### src/rtl/uart_ascii_pkg.sv
// Shared types and constants for the ASCII hex accumulator slice.
//   state_t      : accumulator FSM states (IDLE, ACCUM, HOLD, FLUSH)
//   char_class_t : classification of one received byte (DIGIT, TERM, SKIP, BAD)
//   CHAR_SPACE   : ignored separator character
//   CHAR_CR      : default terminator character
package uart_ascii_pkg;

  typedef enum logic [1:0] {
    IDLE  = 2'd0,
    ACCUM = 2'd1,
    HOLD  = 2'd2,
    FLUSH = 2'd3
  } state_t;

  typedef enum logic [1:0] {
    DIGIT = 2'd0,
    TERM  = 2'd1,
    SKIP  = 2'd2,
    BAD   = 2'd3
  } char_class_t;

  localparam logic [7:0] CHAR_SPACE = 8'h20;
  localparam logic [7:0] CHAR_CR    = 8'h0D;

endpackage

### src/rtl/ascii_hex_decode.sv
// Combinational byte classifier: maps one ASCII byte to a character class
// and, for hex digits, the 4-bit value.
// Optional feature macro: ASCII_HEX_LOWERCASE_EN (accept 'a'-'f' as digits).
// Ports:
//   data : received ASCII byte
//   cls  : DIGIT, TERM (== TERM_CHAR), SKIP (space) or BAD
//   nib  : digit value, 0 when cls is not DIGIT
module ascii_hex_decode
  import uart_ascii_pkg::*;
#(
  parameter logic [7:0] TERM_CHAR = CHAR_CR
) (
  input  logic [7:0]  data,
  output char_class_t cls,
  output logic [3:0]  nib
);

  // Priority classification: terminator first so TERM_CHAR always ends a word.
  always_comb begin
    cls = BAD;
    nib = 4'h0;
    if (data == TERM_CHAR) begin
      cls = TERM;
    end else if (data == CHAR_SPACE) begin
      cls = SKIP;
    end else if ((data >= 8'h30) && (data <= 8'h39)) begin
      cls = DIGIT;
      nib = data[3:0];
    end else if ((data >= 8'h41) && (data <= 8'h46)) begin
      // 'A' has low nibble 1, so adding 9 yields 4'hA.
      cls = DIGIT;
      nib = data[3:0] + 4'h9;
`ifdef ASCII_HEX_LOWERCASE_EN
    end else if ((data >= 8'h61) && (data <= 8'h66)) begin
      cls = DIGIT;
      nib = data[3:0] + 4'h9;
`endif
    end else begin
      cls = BAD;
      nib = 4'h0;
    end
  end

endmodule

### src/rtl/ascii_hex_accumulator.sv
// Accumulates up to NUM_DIGITS ASCII hex digits (MSB first) from a UART byte
// stream into one right-aligned word presented on a valid/ready handshake.
// Optional feature macro: ASCII_HEX_LOWERCASE_EN (lowercase hex digits accepted).
// Ports:
//   clk, rst_n  : clock, synchronous active-low reset
//   rx_data     : received byte, qualified by rx_valid
//   rx_ready    : low only while a finished word is held
//   word_out    : accumulated word (qualify with word_valid)
//   word_valid  : finished word available, held until word_ready
//   word_ready  : consumer accept
//   digit_cnt   : digits collected in the current word
//   err         : one-cycle pulse on an invalid character
//   ovr         : one-cycle pulse when a byte arrives while rx_ready is low
module ascii_hex_accumulator
  import uart_ascii_pkg::*;
#(
  parameter int         NUM_DIGITS = 4,
  parameter logic [7:0] TERM_CHAR  = 8'h0D
) (
  input  logic                              clk,
  input  logic                              rst_n,
  input  logic [7:0]                        rx_data,
  input  logic                              rx_valid,
  output logic                              rx_ready,
  output logic [4*NUM_DIGITS-1:0]           word_out,
  output logic                              word_valid,
  input  logic                              word_ready,
  output logic [$clog2(NUM_DIGITS+1)-1:0]   digit_cnt,
  output logic                              err,
  output logic                              ovr
);

  localparam int W  = 4 * NUM_DIGITS;
  localparam int CW = $clog2(NUM_DIGITS + 1);
  localparam logic [CW-1:0] CNT_FULL = CW'(NUM_DIGITS);
  localparam logic [CW-1:0] CNT_ONE  = CW'(1);

  state_t        state_r, state_s;
  logic [W-1:0]  acc_r, acc_s, shifted_s;
  logic [CW-1:0] cnt_r, cnt_s, cnt_inc_s;
  logic          word_valid_r, rx_ready_r, err_r, ovr_r;
  logic          err_s, ovr_s;
  char_class_t   cls_s;
  logic [3:0]    nib_s;

  ascii_hex_decode #(
    .TERM_CHAR (TERM_CHAR)
  ) u_decode (
    .data (rx_data),
    .cls  (cls_s),
    .nib  (nib_s)
  );

  // A single-digit word has nothing to shift out; avoid a negative slice.
  if (NUM_DIGITS == 1) begin : g_shift_one
    assign shifted_s = nib_s;
  end else begin : g_shift_many
    assign shifted_s = {acc_r[W-5:0], nib_s};
  end

  assign cnt_inc_s = cnt_r + CNT_ONE;

  // Next-state, accumulator and pulse logic.
  always_comb begin
    state_s = state_r;
    acc_s   = acc_r;
    cnt_s   = cnt_r;
    err_s   = 1'b0;
    ovr_s   = 1'b0;
    case (state_r)
      IDLE, ACCUM: begin
        if (rx_valid) begin
          case (cls_s)
            DIGIT: begin
              acc_s   = shifted_s;
              cnt_s   = cnt_inc_s;
              state_s = (cnt_inc_s == CNT_FULL) ? HOLD : ACCUM;
            end
            TERM: begin
              // An empty word is never produced from IDLE.
              if (state_r == ACCUM) begin
                state_s = HOLD;
              end else begin
                state_s = IDLE;
              end
            end
            SKIP: begin
              state_s = state_r;
            end
            BAD: begin
              err_s   = 1'b1;
              acc_s   = {W{1'b0}};
              cnt_s   = {CW{1'b0}};
              state_s = FLUSH;
            end
            default: begin
              state_s = state_r;
            end
          endcase
        end else begin
          state_s = state_r;
        end
      end
      HOLD: begin
        // Bytes here are dropped unclassified, so err cannot coincide with ovr.
        if (rx_valid) begin
          ovr_s = 1'b1;
        end else begin
          ovr_s = 1'b0;
        end
        if (word_valid_r && word_ready) begin
          state_s = IDLE;
          acc_s   = {W{1'b0}};
          cnt_s   = {CW{1'b0}};
        end else begin
          state_s = HOLD;
        end
      end
      FLUSH: begin
        if (rx_valid && (cls_s == TERM)) begin
          state_s = IDLE;
        end else begin
          state_s = FLUSH;
        end
      end
      default: begin
        state_s = IDLE;
        acc_s   = {W{1'b0}};
        cnt_s   = {CW{1'b0}};
      end
    endcase
  end

  // State, accumulator and registered outputs.
  always_ff @(posedge clk) begin
    if (!rst_n) begin
      state_r      <= IDLE;
      acc_r        <= {W{1'b0}};
      cnt_r        <= {CW{1'b0}};
      word_valid_r <= 1'b0;
      rx_ready_r   <= 1'b1;
      err_r        <= 1'b0;
      ovr_r        <= 1'b0;
    end else begin
      state_r      <= state_s;
      acc_r        <= acc_s;
      cnt_r        <= cnt_s;
      word_valid_r <= (state_s == HOLD);
      rx_ready_r   <= (state_s != HOLD);
      err_r        <= err_s;
      ovr_r        <= ovr_s;
    end
  end

  assign word_out   = acc_r;
  assign word_valid = word_valid_r;
  assign rx_ready   = rx_ready_r;
  assign digit_cnt  = cnt_r;
  assign err        = err_r;
  assign ovr        = ovr_r;

endmodule

### config.mk
export PLATFORM = ihp-sg13g2
export DESIGN_NAME = ascii_hex_accumulator
export DESIGN_NICKNAME = d
export VERILOG_FILES = /design/src/rtl/uart_ascii_pkg.sv /design/src/rtl/ascii_hex_decode.sv /design/src/rtl/ascii_hex_accumulator.sv
export SDC_FILE = /design/constraint.sdc
export NUM_CORES = 1
export LEC_CHECK = 0
export ABC_AREA = 1
export BUFFER_PORTS_ARGS = -buffer_cell sg13g2_buf_2
export CORE_MARGIN = 22
export CORE_UTILIZATION = 48
export DETAILED_ROUTE_END_ITERATION = 10
export PLACE_DENSITY = 0.85
export SETUP_SLACK_MARGIN = 0.4
export SKIP_LAST_GASP = 1
export SYNTH_ARGS = -nofsm -noshare
export SYNTH_HDL_FRONTEND = slang
export SYNTH_SLANG_ARGS = --single-unit
### constraint.sdc
create_clock -name clk -period 1.15 [get_ports clk]
set_input_delay 0.0575 -clock clk [delete_from_list [all_inputs] [get_ports clk]]
set_output_delay 0.0575 -clock clk [all_outputs]
set_load 0.05 [all_outputs]
### ihp-sg13g2_excerpts/config.mk
# Excerpt of ihp-sg13g2/config.mk
# The design's config.mk overrides what is set with ?=.
export DONT_USE_CELLS += \
sg13g2_lgcp_1 \
sg13g2_sighold \
sg13g2_slgcp_1 \
sg13g2_dfrbp_2
export MIN_ROUTING_LAYER    ?= Metal2
export MAX_ROUTING_LAYER    ?= Metal5
### ihp-sg13g2_excerpts/tech.lef
# Excerpt of ihp-sg13g2/lef/sg13g2_tech.lef
LAYER Metal2
  TYPE ROUTING ;
  DIRECTION VERTICAL ;
  PITCH 0.48 ;
  WIDTH 0.20 ;
END Metal2
LAYER Metal3
  TYPE ROUTING ;
  DIRECTION HORIZONTAL ;
  PITCH 0.42 ;
  WIDTH 0.20 ;
END Metal3
LAYER Metal4
  TYPE ROUTING ;
  DIRECTION VERTICAL ;
  PITCH 0.48 ;
  WIDTH 0.20 ;
END Metal4
LAYER Metal5
  TYPE ROUTING ;
  DIRECTION HORIZONTAL ;
  PITCH 0.42 ;
  WIDTH 0.20 ;
END Metal5
# Excerpt of ihp-sg13g2/lef/sg13g2_stdcell.lef
SITE CoreSite
  CLASS CORE ;
  SIZE 0.48 BY 3.78 ;
END CoreSite
### ihp-sg13g2_excerpts/setRC.tcl
# Excerpt of ihp-sg13g2/setRC.tcl
# kohm/um and pF/um, for estimates until the routed wires are extracted.
set_layer_rc -layer Metal2 -resistance 2.53519E-03 -capacitance 1.69121E-04
set_layer_rc -layer Metal3 -resistance 1.54329E-03 -capacitance 1.82832E-04
set_layer_rc -layer Metal4 -resistance 6.31424E-04 -capacitance 1.66454E-04
set_layer_rc -layer Metal5 -resistance 6.84051E-04 -capacitance 8.57431E-05
set_wire_rc -signal -resistance 2.07259E-03 -capacitance 1.73072E-04
set_wire_rc -clock -resistance 2.48603E-03 -capacitance 1.44812E-04
### ihp-sg13g2_excerpts/cells.lib
/* Parts of the Liberty data used for synthesis and timing (excerpt, values as in the source). It
   holds, for a selection of cell families, the type with the most instances after synthesis of run
   1. Some cells of the worst setup path after synthesis of run 1 are included. Delay tables are
   given for some arcs of that path. The other tables are samples, cut to their first index points.
   Other cells, attributes and tables are omitted. */
/* ihp-sg13g2/lib/sg13g2_stdcell_typ_1p20V_25C.lib */
library (sg13g2_stdcell_typ_1p20V_25C) {
  delay_model : table_lookup;
  capacitive_load_unit (1,pf);
  leakage_power_unit : "1pW";
  time_unit : "1ns";
  voltage_unit : "1V";
  input_threshold_pct_fall : 50;
  input_threshold_pct_rise : 50;
  nom_temperature : 25;
  nom_voltage : 1.2;
  output_threshold_pct_fall : 50;
  output_threshold_pct_rise : 50;
  slew_lower_threshold_pct_fall : 20;
  slew_lower_threshold_pct_rise : 20;
  slew_upper_threshold_pct_fall : 80;
  slew_upper_threshold_pct_rise : 80;
  operating_conditions (sg13g2_stdcell_typ_1p20V_25C) {
    process : 1;
    temperature : 25;
    voltage : 1.2;
  }
  power_lut_template (POWER_7x7ds1) {
    variable_1 : input_transition_time;
    variable_2 : total_output_net_capacitance;
  }
  lu_table_template (TIMING_DELAY_7x7ds1) {
    variable_1 : input_net_transition;
    variable_2 : total_output_net_capacitance;
  }
  power_lut_template (passive_POWER_7x1ds1) {
    variable_1 : input_transition_time;
  }
  cell (sg13g2_a21oi_1) {
    area : 9.072;
    cell_leakage_power : 114.477;
    pin (Y) {
      direction : "output";
      function : "!((A1*A2)+B1)";
    }
    pin (A1) {
      direction : "input";
      capacitance : 0.00301392;
      rise_capacitance : 0.00298592;
      fall_capacitance : 0.00304192;
    }
    pin (A2) {
      direction : "input";
      capacitance : 0.00304949;
      rise_capacitance : 0.00309582;
      fall_capacitance : 0.00300316;
    }
    pin (B1) {
      direction : "input";
      capacitance : 0.00287829;
      rise_capacitance : 0.0029488;
      fall_capacitance : 0.00280779;
    }
  }
  cell (sg13g2_dfrbpq_1) {
    area : 48.9888;
    cell_leakage_power : 510.516;
    pin (Q) {
      direction : "output";
      function : "IQ";
      timing () {
        related_pin : "CLK";
        timing_sense : non_unate;
        timing_type : rising_edge;
        cell_rise (TIMING_DELAY_7x7ds1) {
          index_1 ("0.0186, 0.0966, 0.174, 0.3294, 0.6408, 1.263, 2.5074");
          index_2 ("0.001, 0.0234, 0.039, 0.0648, 0.108, 0.18, 0.3");
          values ( \
            "0.156312, 0.221556, 0.264872, 0.336742, 0.456284, 0.655461, 0.98727", \
            "0.193883, 0.259702, 0.303134, 0.374646, 0.494267, 0.693571, 1.02603", \
            "0.219552, 0.28525, 0.328671, 0.400172, 0.519756, 0.718981, 1.05283", \
            "0.258003, 0.323679, 0.367198, 0.438686, 0.558207, 0.75734, 1.0894", \
            "0.313349, 0.378983, 0.422406, 0.494019, 0.613563, 0.812697, 1.14462", \
            "0.389671, 0.455303, 0.498808, 0.570266, 0.689911, 0.889149, 1.22102", \
            "0.492522, 0.55849, 0.601935, 0.673454, 0.793027, 0.992345, 1.32417" \
          );
        }
      }
    }
    pin (CLK) {
      direction : "input";
      capacitance : 0.00276968;
      rise_capacitance : 0.00296935;
      fall_capacitance : 0.00253673;
      internal_power () {
        rise_power (passive_POWER_7x1ds1) {
          index_1 ("0.0186, 0.0966, 0.174");
          values ( \
            "0.0110468, 0.0106605, 0.0106869" \
          );
        }
      }
    }
    pin (D) {
      direction : "input";
      capacitance : 0.00141962;
      rise_capacitance : 0.00140953;
      fall_capacitance : 0.00142972;
    }
    pin (RESET_B) {
      direction : "input";
      capacitance : 0.00508666;
      rise_capacitance : 0.00509659;
      fall_capacitance : 0.00507838;
    }
    ff (IQ,IQN) {
      clear : "RESET_B'";
      clocked_on : "CLK";
      next_state : "D";
    }
  }
  cell (sg13g2_nand2_1) {
    area : 7.2576;
    cell_leakage_power : 81.2456;
    pin (Y) {
      direction : "output";
      function : "!(A*B)";
      timing () {
        related_pin : "A";
        timing_sense : negative_unate;
        timing_type : combinational;
        cell_fall (TIMING_DELAY_7x7ds1) {
          index_1 ("0.0186, 0.0966, 0.174, 0.3294, 0.6408, 1.263, 2.5074");
          index_2 ("0.001, 0.0234, 0.039, 0.0648, 0.108, 0.18, 0.3");
          values ( \
            "0.0301493, 0.124142, 0.187883, 0.29313, 0.469409, 0.762919, 1.25192", \
            "0.0529312, 0.165599, 0.230177, 0.335584, 0.511926, 0.805905, 1.2946", \
            "0.0657727, 0.201198, 0.27019, 0.377409, 0.55381, 0.84744, 1.33675", \
            "0.083334, 0.257155, 0.338092, 0.455491, 0.636576, 0.930417, 1.41947", \
            "0.108238, 0.339725, 0.442995, 0.58445, 0.789091, 1.09727, 1.58804", \
            "0.142924, 0.458353, 0.594399, 0.778627, 1.03151, 1.38982, 1.91688", \
            "0.191579, 0.617376, 0.80621, 1.05328, 1.38733, 1.84044, 2.47157" \
          );
        }
      }
      internal_power () {
        related_pin : "B";
        rise_power (POWER_7x7ds1) {
          index_1 ("0.0186, 0.0966");
          index_2 ("0.001, 0.0234");
          values ( \
            "0.00191815, 0.00206323", \
            "0.00176814, 0.00192937" \
          );
        }
      }
    }
    pin (A) {
      direction : "input";
      capacitance : 0.00288593;
      rise_capacitance : 0.00292764;
      fall_capacitance : 0.00284422;
    }
    pin (B) {
      direction : "input";
      capacitance : 0.00297812;
      rise_capacitance : 0.00309603;
      fall_capacitance : 0.0028602;
    }
  }
  cell (sg13g2_nor2_1) {
    area : 7.2576;
    pin (Y) {
      direction : "output";
      function : "!(A+B)";
      timing () {
        related_pin : "B";
        timing_sense : negative_unate;
        timing_type : combinational;
        cell_rise (TIMING_DELAY_7x7ds1) {
          index_1 ("0.0186, 0.0966, 0.174, 0.3294, 0.6408, 1.263, 2.5074");
          index_2 ("0.001, 0.0234, 0.039, 0.0648, 0.108, 0.18, 0.3");
          values ( \
            "0.0354437, 0.167884, 0.257977, 0.406183, 0.654438, 1.06774, 1.75696", \
            "0.0583183, 0.203188, 0.293381, 0.442158, 0.690831, 1.10461, 1.79402", \
            "0.0706742, 0.236449, 0.327929, 0.476635, 0.725244, 1.14, 1.82824", \
            "0.0875366, 0.294866, 0.395804, 0.54924, 0.798443, 1.21217, 1.90141", \
            "0.110238, 0.382659, 0.507416, 0.682432, 0.944948, 1.36212, 2.05097", \
            "0.139966, 0.503209, 0.664244, 0.885028, 1.19355, 1.64636, 2.34522", \
            "0.178398, 0.659607, 0.878351, 1.16965, 1.5666, 2.11326, 2.89652" \
          );
        }
      }
    }
    pin (A) {
      direction : "input";
      capacitance : 0.00304068;
      rise_capacitance : 0.00301218;
      fall_capacitance : 0.00306918;
    }
    pin (B) {
      direction : "input";
      capacitance : 0.00291906;
      rise_capacitance : 0.00299277;
      fall_capacitance : 0.00284534;
    }
  }
}
# After elaboration in Yosys (flattened, before gate mapping)
# Index checks and enable logic that the tools add are counted.
totals:
  ff_bits: 25
  elab_cells: 63
  in_bits: 12
  output_inout_bits: 23
classes:
  eq_ne: 14
  order_cmp: 4
  addsub: 2
  n_reduce_logical: 11
  mux: 25
op_table:
  columns: ["op", "count"]
  rows:
  - ["$pmux W16 S2", 2]
  - ["$mux W16", 2]
  - ["$mux W2", 9]
  - ["$mux W4", 4]
  - ["$pmux W3 S2", 2]
  - ["$eq A2 B2 Y1 const B", 5]
  - ["$eq A8 B4 Y1 const B", 1]
  - ["$eq A8 B6 Y1 const B", 1]
  - ["$ge A8 B6 Y1 const B", 1]
  - ["$ge A8 B7 Y1 const B", 1]
  - ["$le A8 B6 Y1 const B", 1]
  - ["$le A8 B7 Y1 const B", 1]
  - ["$pmux W2 S4", 1]
  - ["$mux W3", 2]
  - ["$ne A2 B2 Y1 const B", 3]
  - ["$pmux W2 S3", 1]
  - ["$add A4 B4 Y4 const B", 1]
  - ["$eq A2 B1 Y1 const B", 2]
  - ["$logic_and A1 B1 Y1", 4]
  - ["$logic_not A2 Y1", 2]
  - ["$reduce_and A4 Y1", 1]
  - ["$add A3 B1 Y3 const B", 1]
  - ["$eq A3 B3 Y1 const B", 1]
  - ["$ne A3 B1 Y1 const B", 1]
  - ["5 further kinds", 6]

# Depth between registers and ports, before layout
# Gate-level depths: netlist of run 1.
logic_depth:
  word_depth: 11
  mapped_depth: 11
  ltp_nobuf: 11

# Cells and area by module
# From an unflattened synthesis of run 1, not the netlist that was laid out.
hier_totals:
  hier_cells: 225
  hier_area_um2: 3095.3
by_module_without_submodules:
  columns: ["mod", "area_per_inst_um2", "seq_area_each_um2", "cells_each", "n_inst"]
  rows:
  - ["ascii_hex_accumulator", 2705.2, 1224.7, 184, 1]
  - ["ascii_hex_decode", 390.1, 0.0, 41, 1]

# Least setup slack after synthesis of run 1
# No wires, ideal clock.
synth_path:
  path_type: "reg-to-reg"
  from: "register cnt_r[0], in the netlist digit_cnt[0]"
  to: "register rx_ready_r, in the netlist rx_ready"
  stages_incl_launch_ff: 7
  setup_time_ns: 0.120
  t_required_ns: 1.030
  synth_period_minus_slack_ns: 0.940
  slack_ns: 0.210
  t_arrival_ns: 0.820
  path_cell_list: "dfrbpq_1 > nand2_1 > nor2_1 > nand2_1 > nand2_1 > nand3_1 > nand2b_1"
synth_between:
  elab_chain_len: 7
synth_lines:
  columns: ["element", "line_no", "source"]
  rows:
  - ["from (decl)", "ascii_hex_accumulator.sv:40", "logic [CW-1:0] cnt_r, cnt_s, cnt_inc_s;"]
  - ["from (signal assigned)", "ascii_hex_accumulator.sv:139", "cnt_r <= {CW{1'b0}};"]
  - ["from (signal assigned)", "ascii_hex_accumulator.sv:147", "cnt_r <= cnt_s;"]
  - ["$add A3 B1 Y3", "ascii_hex_accumulator.sv:61", "assign cnt_inc_s = cnt_r + CNT_ONE;"]
  - ["$eq A3 B3 Y1", "ascii_hex_accumulator.sv:77", "state_s = (cnt_inc_s == CNT_FULL) ? HOLD : ACCUM;"]
  - ["$mux W2", "ascii_hex_accumulator.sv:77", null]
  - ["$pmux W2 S4", "ascii_hex_accumulator.sv:73", "case (cls_s)"]
  - ["$mux W2", "ascii_hex_accumulator.sv:72", "if (rx_valid) begin"]
  - ["$pmux W2 S3", "ascii_hex_accumulator.sv:70", "case (state_r)"]
  - ["$ne A2 B2 Y1", "ascii_hex_accumulator.sv:149", "rx_ready_r <= (state_s != HOLD);"]
  - ["to (signal assigned)", "ascii_hex_accumulator.sv:149", null]
  - ["to (decl)", "ascii_hex_accumulator.sv:41", "logic word_valid_r, rx_ready_r, err_r, ovr_r;"]
# No other way between the ends.
# A chain may end at the register's enable or synchronous reset.

# Final worst setup path of run 1
layout_path:
  from: "register state_r[1]"
  to: "register acc_r[7], in the netlist word_out[7]"
layout_between:
  elab_chain_len: 4
layout_lines:
  columns: ["element", "line_no", "source"]
  rows:
  - ["from (decl)", "ascii_hex_accumulator.sv:38", "state_t state_r, state_s;"]
  - ["from (signal assigned)", "ascii_hex_accumulator.sv:145", "state_r <= state_s;"]
  - ["$eq A2 B1 Y1 / $logic_not A2 Y1 (equally long branches)", "ascii_hex_accumulator.sv:70", null]
  - ["$reduce_or A2 Y1", "ascii_hex_accumulator.sv:70", null]
  - ["$ne A3 B1 Y1 (no line), or another cell as far along", null, null]
  - ["$reduce_and A4 Y1 (no line)", null, null]
  - ["to (signal assigned)", "ascii_hex_accumulator.sv:138", "acc_r <= {W{1'b0}};"]
  - ["to (signal assigned)", "ascii_hex_accumulator.sv:146", "acc_r <= acc_s;"]
  - ["to (decl)", "ascii_hex_accumulator.sv:39", "logic [W-1:0] acc_r, acc_s, shifted_s;"]
# Parallel ways exist; a longest one is shown, timed or not.

# Use of the excerpt's cells after synthesis of run 1
synth_cells_by_type:
  columns: ["cell_type", "count", "total_area_um2"]
  rows:
  - ["nand2_1", 38, 275.8]
  - ["dfrbpq_1", 25, 1224.7]
  - ["a21oi_1", 23, 208.7]
  - ["nor2_1", 8, 58.1]
  - ["other types (17)", 73, 700.4]
  - ["all cells", 167, 2467.6]

# Worst setup path after synthesis of run 1, arc by arc
# No wires, ideal clock.
synth_path_start:
  path_type: "reg-to-reg"
  launch_clk_at_ns: 0.0000
synth_path_arcs:
  columns: ["cell_type", "arc", "edge_in_out", "in_slew_ns", "output_load_pF", "arc_delay_ns", "t_out_ns"]
  rows:
  - ["dfrbpq_1", "CLK -> Q", "rise -> rise", 0.0000, 0.0610, 0.3171, 0.3171]
  - ["nand2_1", "A -> Y", "rise -> fall", 0.2538, 0.0108, 0.1425, 0.4596]
  - ["nor2_1", "B -> Y", "fall -> rise", 0.1112, 0.0031, 0.0746, 0.5342]
  - ["nand2_1", "B -> Y", "rise -> fall", 0.0645, 0.0057, 0.0706, 0.6048]
  - ["nand2_1", "B -> Y", "fall -> rise", 0.0488, 0.0059, 0.0519, 0.6567]
  - ["nand3_1", "A -> Y", "rise -> fall", 0.0429, 0.0050, 0.0770, 0.7337]
  - ["nand2b_1", "A_N -> Y", "fall -> fall", 0.0722, 0.0014, 0.0866, 0.8203]
synth_path_end:
  t_arrival_ns: 0.8203
  t_required_ns: 1.0300
  slack_ns: 0.2097

==> results of run 1 <==
worst max-delay path, cell delays in order (launching register included):
cell and delay (ns):
dfrbpq_2 0.22, inv_2 0.04, nor2_2 0.05, nor2_2 0.14, buf_8 0.13, nand3_1 0.11
a21oi_2 0.09
how the worst max path moves through the flow:
stage	end	cells past startpoint	slack, ns	startpoint
2_1_floorplan	word_out[15]$_SDFFE_PN0P_	8	0.29	rx_data[5]
3_3_place_gp	word_out[8]$_SDFFE_PN0P_	9	0.11	rx_data[3]
3_5_place_dp	digit_cnt[2]$_SDFFE_PN0P_	9	0.06	rx_data[3]
4_1_cts	word_out[8]$_SDFFE_PN0P_	8	0.29	state_r[1]$_SDFF_PN0_
5_1_grt	word_out[7]$_SDFFE_PN0P_	9	0.17	rx_data[5]
6_report	word_out[7]$_SDFFE_PN0P_	6	0.25	state_r[1]$_SDFF_PN0_
stage by stage:
stage	hold WS [ns]	cell area [µm²]	util, %	power, µW
after floorplan	0.143	2670	-	1370
final	0.0825	3420	70.3	1850
after CTS	0.0608	3210	66.0	1810
after global placement	0.255	2980	61.3	1430
after detailed placement	0.265	2980	61.3	1430
after global routing	0.0817	3420	70.3	1910
synthesized netlist by cell type:
cell type,number
nand2_1,38
dfrbpq_1,25
a21oi_1,23
nand3_1,21
nor2_2,12
inv_1,9
nor2_1,8
o21ai_1,8
nor2b_1,4
nand2_2,3
nand2b_1,3
nor3_1,3
buf_8,2
a21oi_2,1
buf_1,1
buf_4,1
inv_2,1
inv_4,1
nor4_1,1
tiehi,1
xnor2_1,1
registers in the layout, indices dropped and copies added, names as in the netlist:
name and flops:
word_out 16, digit_cnt 3, state_r 2, err 1, ovr 1, rx_ready 1
word_valid 1
power breakdown:
part	total (µW)	internal, µW	switching (µW)
Sequential	1220	1210	12.8
Clock	353	168	184
Combinational	277	106	170
timing repair:
| item | 4_1_cts | 5_1_grt |
|---|---|---|
| resized for setup | 14 | 28 |
| setup buffers | 10 | 9 |
| setup endpoints to repair | 22 | 24 |
| hold buffers | 0 | 0 |
| pin swaps | 3 | 20 |
| cloned | 0 | 0 |
metal layers:
metal	vias to the layer above	part of all wire (%)	GRT usage, %
Metal1	732	-	-
Metal2	652	52	13.7
Metal3	51	43	8.20
Metal4	0	5.0	0
Metal5	-	0	0
layout make-up:
class / count / area share, %
multi-input combinational: 126 / 35.7
timing repair buffer: 62 / 18.2
sequential: 25 / 36.1
tie: 25 / 5.30
clock buffer: 5 / 2.12
inverter: 11 / 2.17
clock inverter: 3 / 0.477
cells by family (layout without fill, tap and decap cells):
kind of cell,count (synthesis),count (layout)
AO/OA/AOI/OAI,32,32
XOR/XNOR,1,1
buffers and inverters,15,81
flip-flops,25,25
other,1,25
AND/OR/NAND/NOR,93,93
==> flow_metrics.env, run 1 <==
export IMPL_post_dp_hpwl_mm=3.81
export IMPL_initial_utilization_pct=50.7
export IMPL_muxShareOfSynthArea_pct=0
export IMPL_wl_per_cell_um=21.7
export IMPL_h_tree_depth=2
export IMPL_relSlewSlack_pct=92.6
export IMPL_synthDistinctLibCells=21
export IMPL_mostFrequentLayoutCell="buf_2"
export IMPL_dr_wl_metal4_um=280
export IMPL_hold_depth=3
export IMPL_io_buffers=34
export IMPL_ys_top_cells_by_area="dfrbpq_1 (50%), nand2_1 (11%), a21oi_1 (8.5%)"
export IMPL_nNetsFinal=268
export IMPL_drt_iter0_drc=116
export IMPL_grt_pass1_wl_mm=8.14
export IMPL_syn_area_mm2=0.00247
export IMPL_final_cell_mix="buf_2 (38), tiehi (25), nand2_1 (23)"
export IMPL_worst_setup_path_type="flip-flop to flip-flop"
export IMPL_p_per_area_mw_per_mm2=540
export IMPL_dpl_worst_slack_ns=0.0643
export IMPL_cp_start_kind="flip-flop"
export IMPL_end_kind="flip-flop"
export IMPL_synth_seq_cells=25
export IMPL_grt_pass1_vias=1394
export IMPL_seq_area_mm2=0.00123
export IMPL_max_freq_ghz=1.11
export IMPL_drt_total_wl_mm=5.59
export IMPL_rr_endpoint="word_out[7]$_SDFFE_PN0P_"
export IMPL_yosysTopAreaCell="dfrbpq_1"
export IMPL_synth_warnings=1
export IMPL_grt_max_degree=9
export IMPL_min_delay_start="rst_n"
export IMPL_first_pass_iters=4
export IMPL_finalHoldViolCount=0
export IMPL_vias=1435
export IMPL_cellLeakagePower_uw=0.113
export IMPL_setup_viol=0
export IMPL_taps=0
export IMPL_synth_top_area_share_pct=49.6
export IMPL_fillers=233
export IMPL_reg2reg_setup_slack_ns=0.25
export IMPL_synth_seq_area_share_pct=49.6
export IMPL_grtUsageTotal_pct=5.29
export IMPL_peakVddDrop_mv=6.59
export IMPL_period_share_pct=78.1
export IMPL_drive_above_1_share_pct=39.7
export IMPL_clk_pin_slew_worst_paths_ns=0.05
export IMPL_vias_per_cell=5.58
export IMPL_r2r_start="state_r[1]$_SDFF_PN0_"
export IMPL_wl_metal3_mm=2.38
export IMPL_root_buffer="buf_4"
export IMPL_setup_ws_ns=0.252
export IMPL_outcome="finished clean"
export IMPL_final_setup_tns_ns=0
export IMPL_rsz0062_at_grt="yes"
export IMPL_crit_arrival_ns=0.96
export IMPL_die_area_mm2=0.0134
export IMPL_worstSkewPairLatency_ns=0.19
export IMPL_cts_inserted_buffers=5
export IMPL_cts_sinks=25
export IMPL_die_h_um=116
export IMPL_tightest_slew_ns=0.185
export IMPL_yosys_area_share_simple_pct=32.0
export IMPL_numPlacedInstances=230
export IMPL_clk_path_buf_depth=2
export IMPL_multiInputGateArea_mm2=0.00122
export IMPL_holdPathEnd="digit_cnt[1]$_SDFFE_PN0P_"
export IMPL_finalNonFillerCells=257
export IMPL_cts_tree="built"
export IMPL_maxCapViolations=0
export IMPL_worst_clock_skew_ns=0.00169
export IMPL_synth_comb_area_leader="simple AND/OR/NAND/NOR gates"
export IMPL_dieWidth_um=116
export IMPL_required_ns=1.22
export IMPL_metal2_length_mm=2.93
export IMPL_drtAntennaViolNets=0
export IMPL_io_pins=35
export IMPL_fp_row_count=18
export IMPL_gp_congestion=0.525
export IMPL_grt_overflow_total=0
export IMPL_antenna_found_initial=0
export IMPL_syn_inst=167
export IMPL_drv_fanout=0
export IMPL_report_final_slew_viol_count=0
export IMPL_synth_compound_area_share_pct=12.0
export IMPL_worstRegToRegCells=6
export IMPL_hold_path_class="input pin to flip-flop"
export IMPL_drt_drc_violations_left=0
export IMPL_diodes=0
export IMPL_crit_fanout=8
export IMPL_min_period_ns=0.898
export IMPL_syn_area_per_cell_um2=14.8
export IMPL_area_delta_synth_final_pct=38.7
export IMPL_core_area_mm2=0.00487
export IMPL_synth_xor_area_share_pct=0.588
(Power assumes the default switching activity.)
==> run 2, diff against run 1 <==
--- a/config.mk
+++ b/config.mk
@@ -10,7 +10,7 @@
 export CORE_MARGIN = 22
 export CORE_UTILIZATION = 48
 export DETAILED_ROUTE_END_ITERATION = 10
-export PLACE_DENSITY = 0.85
+export PLACE_DENSITY = 0.88
 export SETUP_SLACK_MARGIN = 0.4
 export SKIP_LAST_GASP = 1
 export SYNTH_ARGS = -nofsm -noshare
==> constraint.sdc (replaced) <==
create_clock -name clk -period 0.8 [get_ports clk]
set_input_delay 0.04 -clock clk [delete_from_list [all_inputs] [get_ports clk]]
set_output_delay 0.04 -clock clk [all_outputs]
set_load 0.05 [all_outputs]
==> run 2 against run 1 <==
Clock skew increased by 0.0034 ns; combinational power grew 80%; sequential power up 45%; the run now ends with negative setup slack unresolved.
==> flow_metrics.env, run 2 (same netlist as run 1, synthesis figures left out) <==
export IMPL_outcome="finished with violations"
export IMPL_violations="negative setup slack"
export IMPL_dieWidth_um=116
export IMPL_cellLeakagePower_uw=0.0912
export IMPL_nNetsFinal=301
export IMPL_endpoint="word_out[11]$_SDFFE_PN0P_"
export IMPL_grtUsageTotal_pct=7.24
export IMPL_peakVddDrop_mv=7.33
export IMPL_report_final_slew_viol_count=0
export IMPL_clk_path_buf_depth=2
export IMPL_drt_drc_violations_left=0
export IMPL_grt_overflow_total=0
export IMPL_first_pass_iters=4
export IMPL_worst_clock_skew_ns=0.00509
export IMPL_dpl_worst_slack_ns=-0.188
export IMPL_vias=1679
export IMPL_tightest_slew_ns=0.209
export IMPL_crit_arrival_ns=1.05
export IMPL_required_ns=0.87
export IMPL_rr_endpoint="word_out[11]$_SDFFE_PN0P_"
export IMPL_worst_setup_path_type="flip-flop to flip-flop"
export IMPL_p_per_area_mw_per_mm2=684
export IMPL_largest_register_ffs=16
export IMPL_core_area_mm2=0.00487
export IMPL_mostFrequentLayoutCell="buf_1"
export IMPL_drive_above_1_share_pct=45.9
export IMPL_rsz0062_at_grt="yes"
export IMPL_clk_pin_slew_worst_paths_ns=0.05
export IMPL_cts_tree="built"
export IMPL_final_cell_mix="buf_1 (47), buf_8 (31), tiehi (25)"
export IMPL_vias_per_cell=5.79
export IMPL_cts_sinks=25
export IMPL_area_delta_synth_final_pct=66.3
export IMPL_die_h_um=116
export IMPL_io_pins=35
export IMPL_gp_congestion=0.516
export IMPL_h_tree_depth=2
export IMPL_drtAntennaViolNets=0
export IMPL_max_freq_ghz=1.02
export IMPL_relSlewSlack_pct=91.7
export IMPL_root_buffer="buf_4"
export IMPL_finalHoldViolCount=0
export IMPL_setup_viol=23
export IMPL_die_area_mm2=0.0134
export IMPL_cp_start_kind="flip-flop"
export IMPL_antenna_found_initial=0
export IMPL_wl_per_cell_um=25.9
export IMPL_drt_total_wl_mm=7.51
export IMPL_io_buffers=34
export IMPL_worstSkewPairLatency_ns=0.20
export IMPL_cts_hold_buf=0
export IMPL_period_share_pct=122
export IMPL_multiInputGateArea_mm2=0.00127
export IMPL_cts_inserted_buffers=5
export IMPL_critPathLaunch="state_r[1]$_SDFF_PN0_"
export IMPL_end_kind="flip-flop"
export IMPL_seq_area_mm2=0.00126
export IMPL_grt_pass1_wl_mm=10.6
export IMPL_hold_path_class="input pin to flip-flop"
export IMPL_initial_utilization_pct=50.7
export IMPL_grt_max_degree=9
export IMPL_setup_ws_ns=-0.179
export IMPL_drt_iter0_drc=155
export IMPL_crit_fanout=8
export IMPL_reg2reg_setup_slack_ns=-0.18
export IMPL_grt_pass1_vias=1507
export IMPL_fp_row_count=18
export IMPL_maxCapViolations=0
export IMPL_taps=0
export IMPL_r2r_start="state_r[1]$_SDFF_PN0_"
export IMPL_final_setup_tns_ns=-3.14
export IMPL_post_dp_hpwl_mm=3.97
export IMPL_drv_fanout=0
export IMPL_worstRegToRegCells=6
export IMPL_min_period_ns=0.979
export IMPL_fillers=171
export IMPL_diodes=0
run 2: worst max-delay path: stages (launching register included):
cell and delay (ns):
dfrbpq_2 0.21, nor2_2 0.09, nand2_2 0.10, inv_2 0.09, buf_8 0.10, nand3_1 0.13
a21oi_2 0.12
run 2: final cells by class:
class | instances | share of cell area (%)
multi-input combinational | 126 | 30.9
sequential | 25 | 30.8
timing repair buffer | 95 | 29.9
clock buffer | 5 | 1.77
tie | 25 | 4.42
clock inverter | 3 | 0.398
inverter | 11 | 1.81
run 2: per-layer routing:
metal	share of wire, %	vias up	GRT usage [%]	routed length [µm]
Metal4	14	2	0.630	1040
Metal1	-	791	-	-
Metal3	36	130	8.44	2690
Metal5	0.31	-	0	23
Metal2	50	756	21.8	3760
run 2: power by group:
| part | internal [µW] | total [µW] | switching, µW |
|---|---|---|---|
| sequential | 1740 | 1770 | 26.9 |
| combinational | 227 | 499 | 273 |
| clock | 243 | 540 | 297 |
run 2: what timing repair did:
action | in CTS | in global routing
cloned | 0 | 0
setup buffers | 15 | 11
pin swaps | 10 | 6
gates resized for setup | 88 | 19
endpoints found under the setup margin | 48 | 48
run 2: worst min-delay path by stage:
stage | end | slack, ns | cells after the start | start
detailed placement | word_out[0]$_SDFFE_PN0P_ | 0.25 | 3 | rst_n
finish | word_out[0]$_SDFFE_PN0P_ | 0.05 | 3 | rst_n
global placement | word_out[0]$_SDFFE_PN0P_ | 0.24 | 3 | rst_n
floorplan | digit_cnt[1]$_SDFFE_PN0P_ | 0.13 | 2 | rst_n
global route | word_out[0]$_SDFFE_PN0P_ | 0.04 | 3 | rst_n
CTS | word_out[0]$_SDFFE_PN0P_ | 0.04 | 3 | rst_n
run 2: stage by stage:
step / hold WS [ns] / instances / total power (µW) / util (%) / area (µm²)
floorplan: 0.126 / 191 / 1980 / - / 2680
global placement: 0.242 / 256 / 2110 / 66.4 / 3230
detailed placement: 0.251 / 256 / 2110 / 66.4 / 3230
CTS: 0.0386 / 279 / 2720 / 80.9 / 3940
global route: 0.0364 / 290 / 2910 / 84.3 / 4100
finish: 0.0472 / 290 / 2810 / 84.3 / 4100
==> run 3, diff against run 2 <==
--- a/config.mk
+++ b/config.mk
@@ -9,6 +9,7 @@
 export BUFFER_PORTS_ARGS = -buffer_cell sg13g2_buf_2
 export CORE_MARGIN = 22
 export CORE_UTILIZATION = 48
+export CTS_BUF_LIST = sg13g2_buf_8
 export DETAILED_ROUTE_END_ITERATION = 10
 export PLACE_DENSITY = 0.88
 export SETUP_SLACK_MARGIN = 0.4
==> run 3 against run 2 <==
Non-clock buffer count fell by 5; worst hold slack improved by 0.080 ns; largest power group unchanged; worst setup slack improved by 0.0091 ns; sequential share of layout area fell by 1.2 points; via count rose by 3.0%; the flow still finishes with violations (negative setup slack); die area did not move.
==> flow_metrics.env, run 3 (same netlist as run 1, synthesis figures left out) <==
export IMPL_finalPower_uw=3150
export IMPL_mostFrequentLayoutCell="buf_1"
export IMPL_hold_ws_ns=0.127
export IMPL_r2r_start="state_r[1]$_SDFF_PN0_"
export IMPL_diodes=0
export IMPL_fp_row_count=18
export IMPL_end_kind="flip-flop"
export IMPL_peakVddDrop_mv=8.96
export IMPL_required_ns=0.81
export IMPL_largest_register_ffs=16
export IMPL_die_h_um=116
export IMPL_relSlewSlack_pct=91.7
export IMPL_drt_drc_violations_left=0
export IMPL_cts_hold_buf=0
export IMPL_min_period_ns=0.970
export IMPL_drt_iter0_drc=141
export IMPL_crit_arrival_ns=0.98
export IMPL_cellLeakagePower_uw=0.0909
export IMPL_slowest_delay_ns=0.11
export IMPL_dieWidth_um=116
export IMPL_root_buffer="buf_8"
export IMPL_cts_inserted_buffers=5
export IMPL_setup_viol=25
export IMPL_antenna_found_initial=0
export IMPL_grt_pass1_vias=1568
export IMPL_path_cells="buf_8, inv_1, nor2_2, nand2_1, nor2_2, nor2_2, nand2_2, nand2_2, inv_4, buf_2, nand2_1, a21oi_1"
export IMPL_cp_start_kind="input pin"
export IMPL_io_buffers=34
export IMPL_area_delta_synth_final_pct=73.1
export IMPL_tightest_slew_ns=0.209
export IMPL_worst_clock_skew_ns=0.00556
export IMPL_vias_per_cell=6.07
export IMPL_clk_path_buf_depth=2
export IMPL_worstSkewPairLatency_ns=0.15
export IMPL_rr_endpoint="word_out[5]$_SDFFE_PN0P_"
export IMPL_initial_utilization_pct=50.7
export IMPL_endpoint="word_out[5]$_SDFFE_PN0P_"
export IMPL_violations="negative setup slack"
export IMPL_p_per_area_mw_per_mm2=737
export IMPL_critPathLaunch="rx_data[0]"
export IMPL_setup_ws_ns=-0.170
export IMPL_worstRegToRegCells=8
export IMPL_grt_max_degree=9
export IMPL_drt_total_wl_mm=7.95
export IMPL_maxCapViolations=0
export IMPL_cts_tree="built"
export IMPL_metal2_length_mm=4.07
export IMPL_dpl_worst_slack_ns=-0.188
export IMPL_taps=0
export IMPL_dr_wl_metal4_um=985
export IMPL_drtAntennaViolNets=0
export IMPL_report_final_slew_viol_count=0
export IMPL_cts_sinks=25
export IMPL_h_tree_depth=2
export IMPL_grtUsageTotal_pct=7.25
export IMPL_io_pins=35
export IMPL_first_pass_iters=4
export IMPL_rsz0062_at_grt="yes"
export IMPL_crit_top_cell="nor2_2"
export IMPL_crit_fanout=7
export IMPL_drive_above_1_share_pct=47.7
export IMPL_drv_fanout=0
export IMPL_grt_overflow_total=0
export IMPL_worst_setup_path_type="input pin to flip-flop"
export IMPL_final_cell_mix="buf_1 (43), buf_8 (38), tiehi (25)"
export IMPL_max_freq_ghz=1.03
export IMPL_finalHoldViolCount=0
export IMPL_slowest_stage="nand2_1"
export IMPL_core_area_mm2=0.00487
export IMPL_outcome="finished with violations"
export IMPL_die_area_mm2=0.0134
export IMPL_nNetsFinal=296
export IMPL_grt_pass1_wl_mm=10.8
export IMPL_reg2reg_setup_slack_ns=-0.16
export IMPL_wl_per_cell_um=27.9
export IMPL_period_share_pct=121
export IMPL_utilization_pct=87.8
export IMPL_vias=1729
export IMPL_clk_pin_slew_worst_paths_ns=0.03
export IMPL_wl_metal3_mm=2.90
export IMPL_gp_congestion=0.516
export IMPL_post_dp_hpwl_mm=3.97
export IMPL_hold_path_class="input pin to flip-flop"
run 3: repair_timing:
item,CTS,global route
pin swaps,25,13
resized for setup,102,17
setup buffers,13,8
endpoints found under the setup margin,48,48
run 3: final cells by class:
type                            instances  area [µm²]
Clock inverter                          3        16.3
Multi-Input combinational cell        126        1280
Clock buffer                            5         118
Inverter                               11        81.6
Timing Repair Buffer                   90        1330
Fill cell                             145         595
Sequential cell                        25        1260
Tie cell                               25         181
run 3: critical path: cells and delay by family:
kind / cells / cell delay [ns]
simple gates: 7 / 0.58
compound gates: 1 / 0.08
buf+inv: 4 / 0.27
run 3: routing by layer:
metal	part of all wire [%]	track usage, %
Metal3	36	8.70
Metal2	51	21.3
Metal5	0	0
Metal4	12	0.875
run 3: metrics by stage:
stage          instance area [µm²]  std cells  TNS [ns]
2_1_floorplan                 2680        191    -0.480
3_3_place_gp                  3230        256     -2.86
3_5_place_dp                  3230        256     -3.78
4_1_cts                       4080        277    -0.805
5_1_grt                       4270        285     -4.61
6_report                      4270        285     -3.24
run 3: power breakdown:
| part | switching (µW) | total [µW] | internal (µW) |
|---|---|---|---|
| registers | 28.3 | 1780 | 1750 |
| logic | 295 | 556 | 261 |
| clock network | 341 | 815 | 474 |
run 3: worst min path at each step:
stage | cells after the start | slack [ns] | endpoint | from
5_1_grt | 3 | 0.14 | digit_cnt[1]$_SDFFE_PN0P_ | rst_n
3_3_place_gp | 3 | 0.24 | word_out[0]$_SDFFE_PN0P_ | rst_n
6_report | 3 | 0.13 | digit_cnt[1]$_SDFFE_PN0P_ | rst_n
3_5_place_dp | 3 | 0.25 | word_out[0]$_SDFFE_PN0P_ | rst_n
4_1_cts | 3 | 0.1 | word_out[0]$_SDFFE_PN0P_ | rst_n
2_1_floorplan | 2 | 0.13 | digit_cnt[1]$_SDFFE_PN0P_ | rst_n
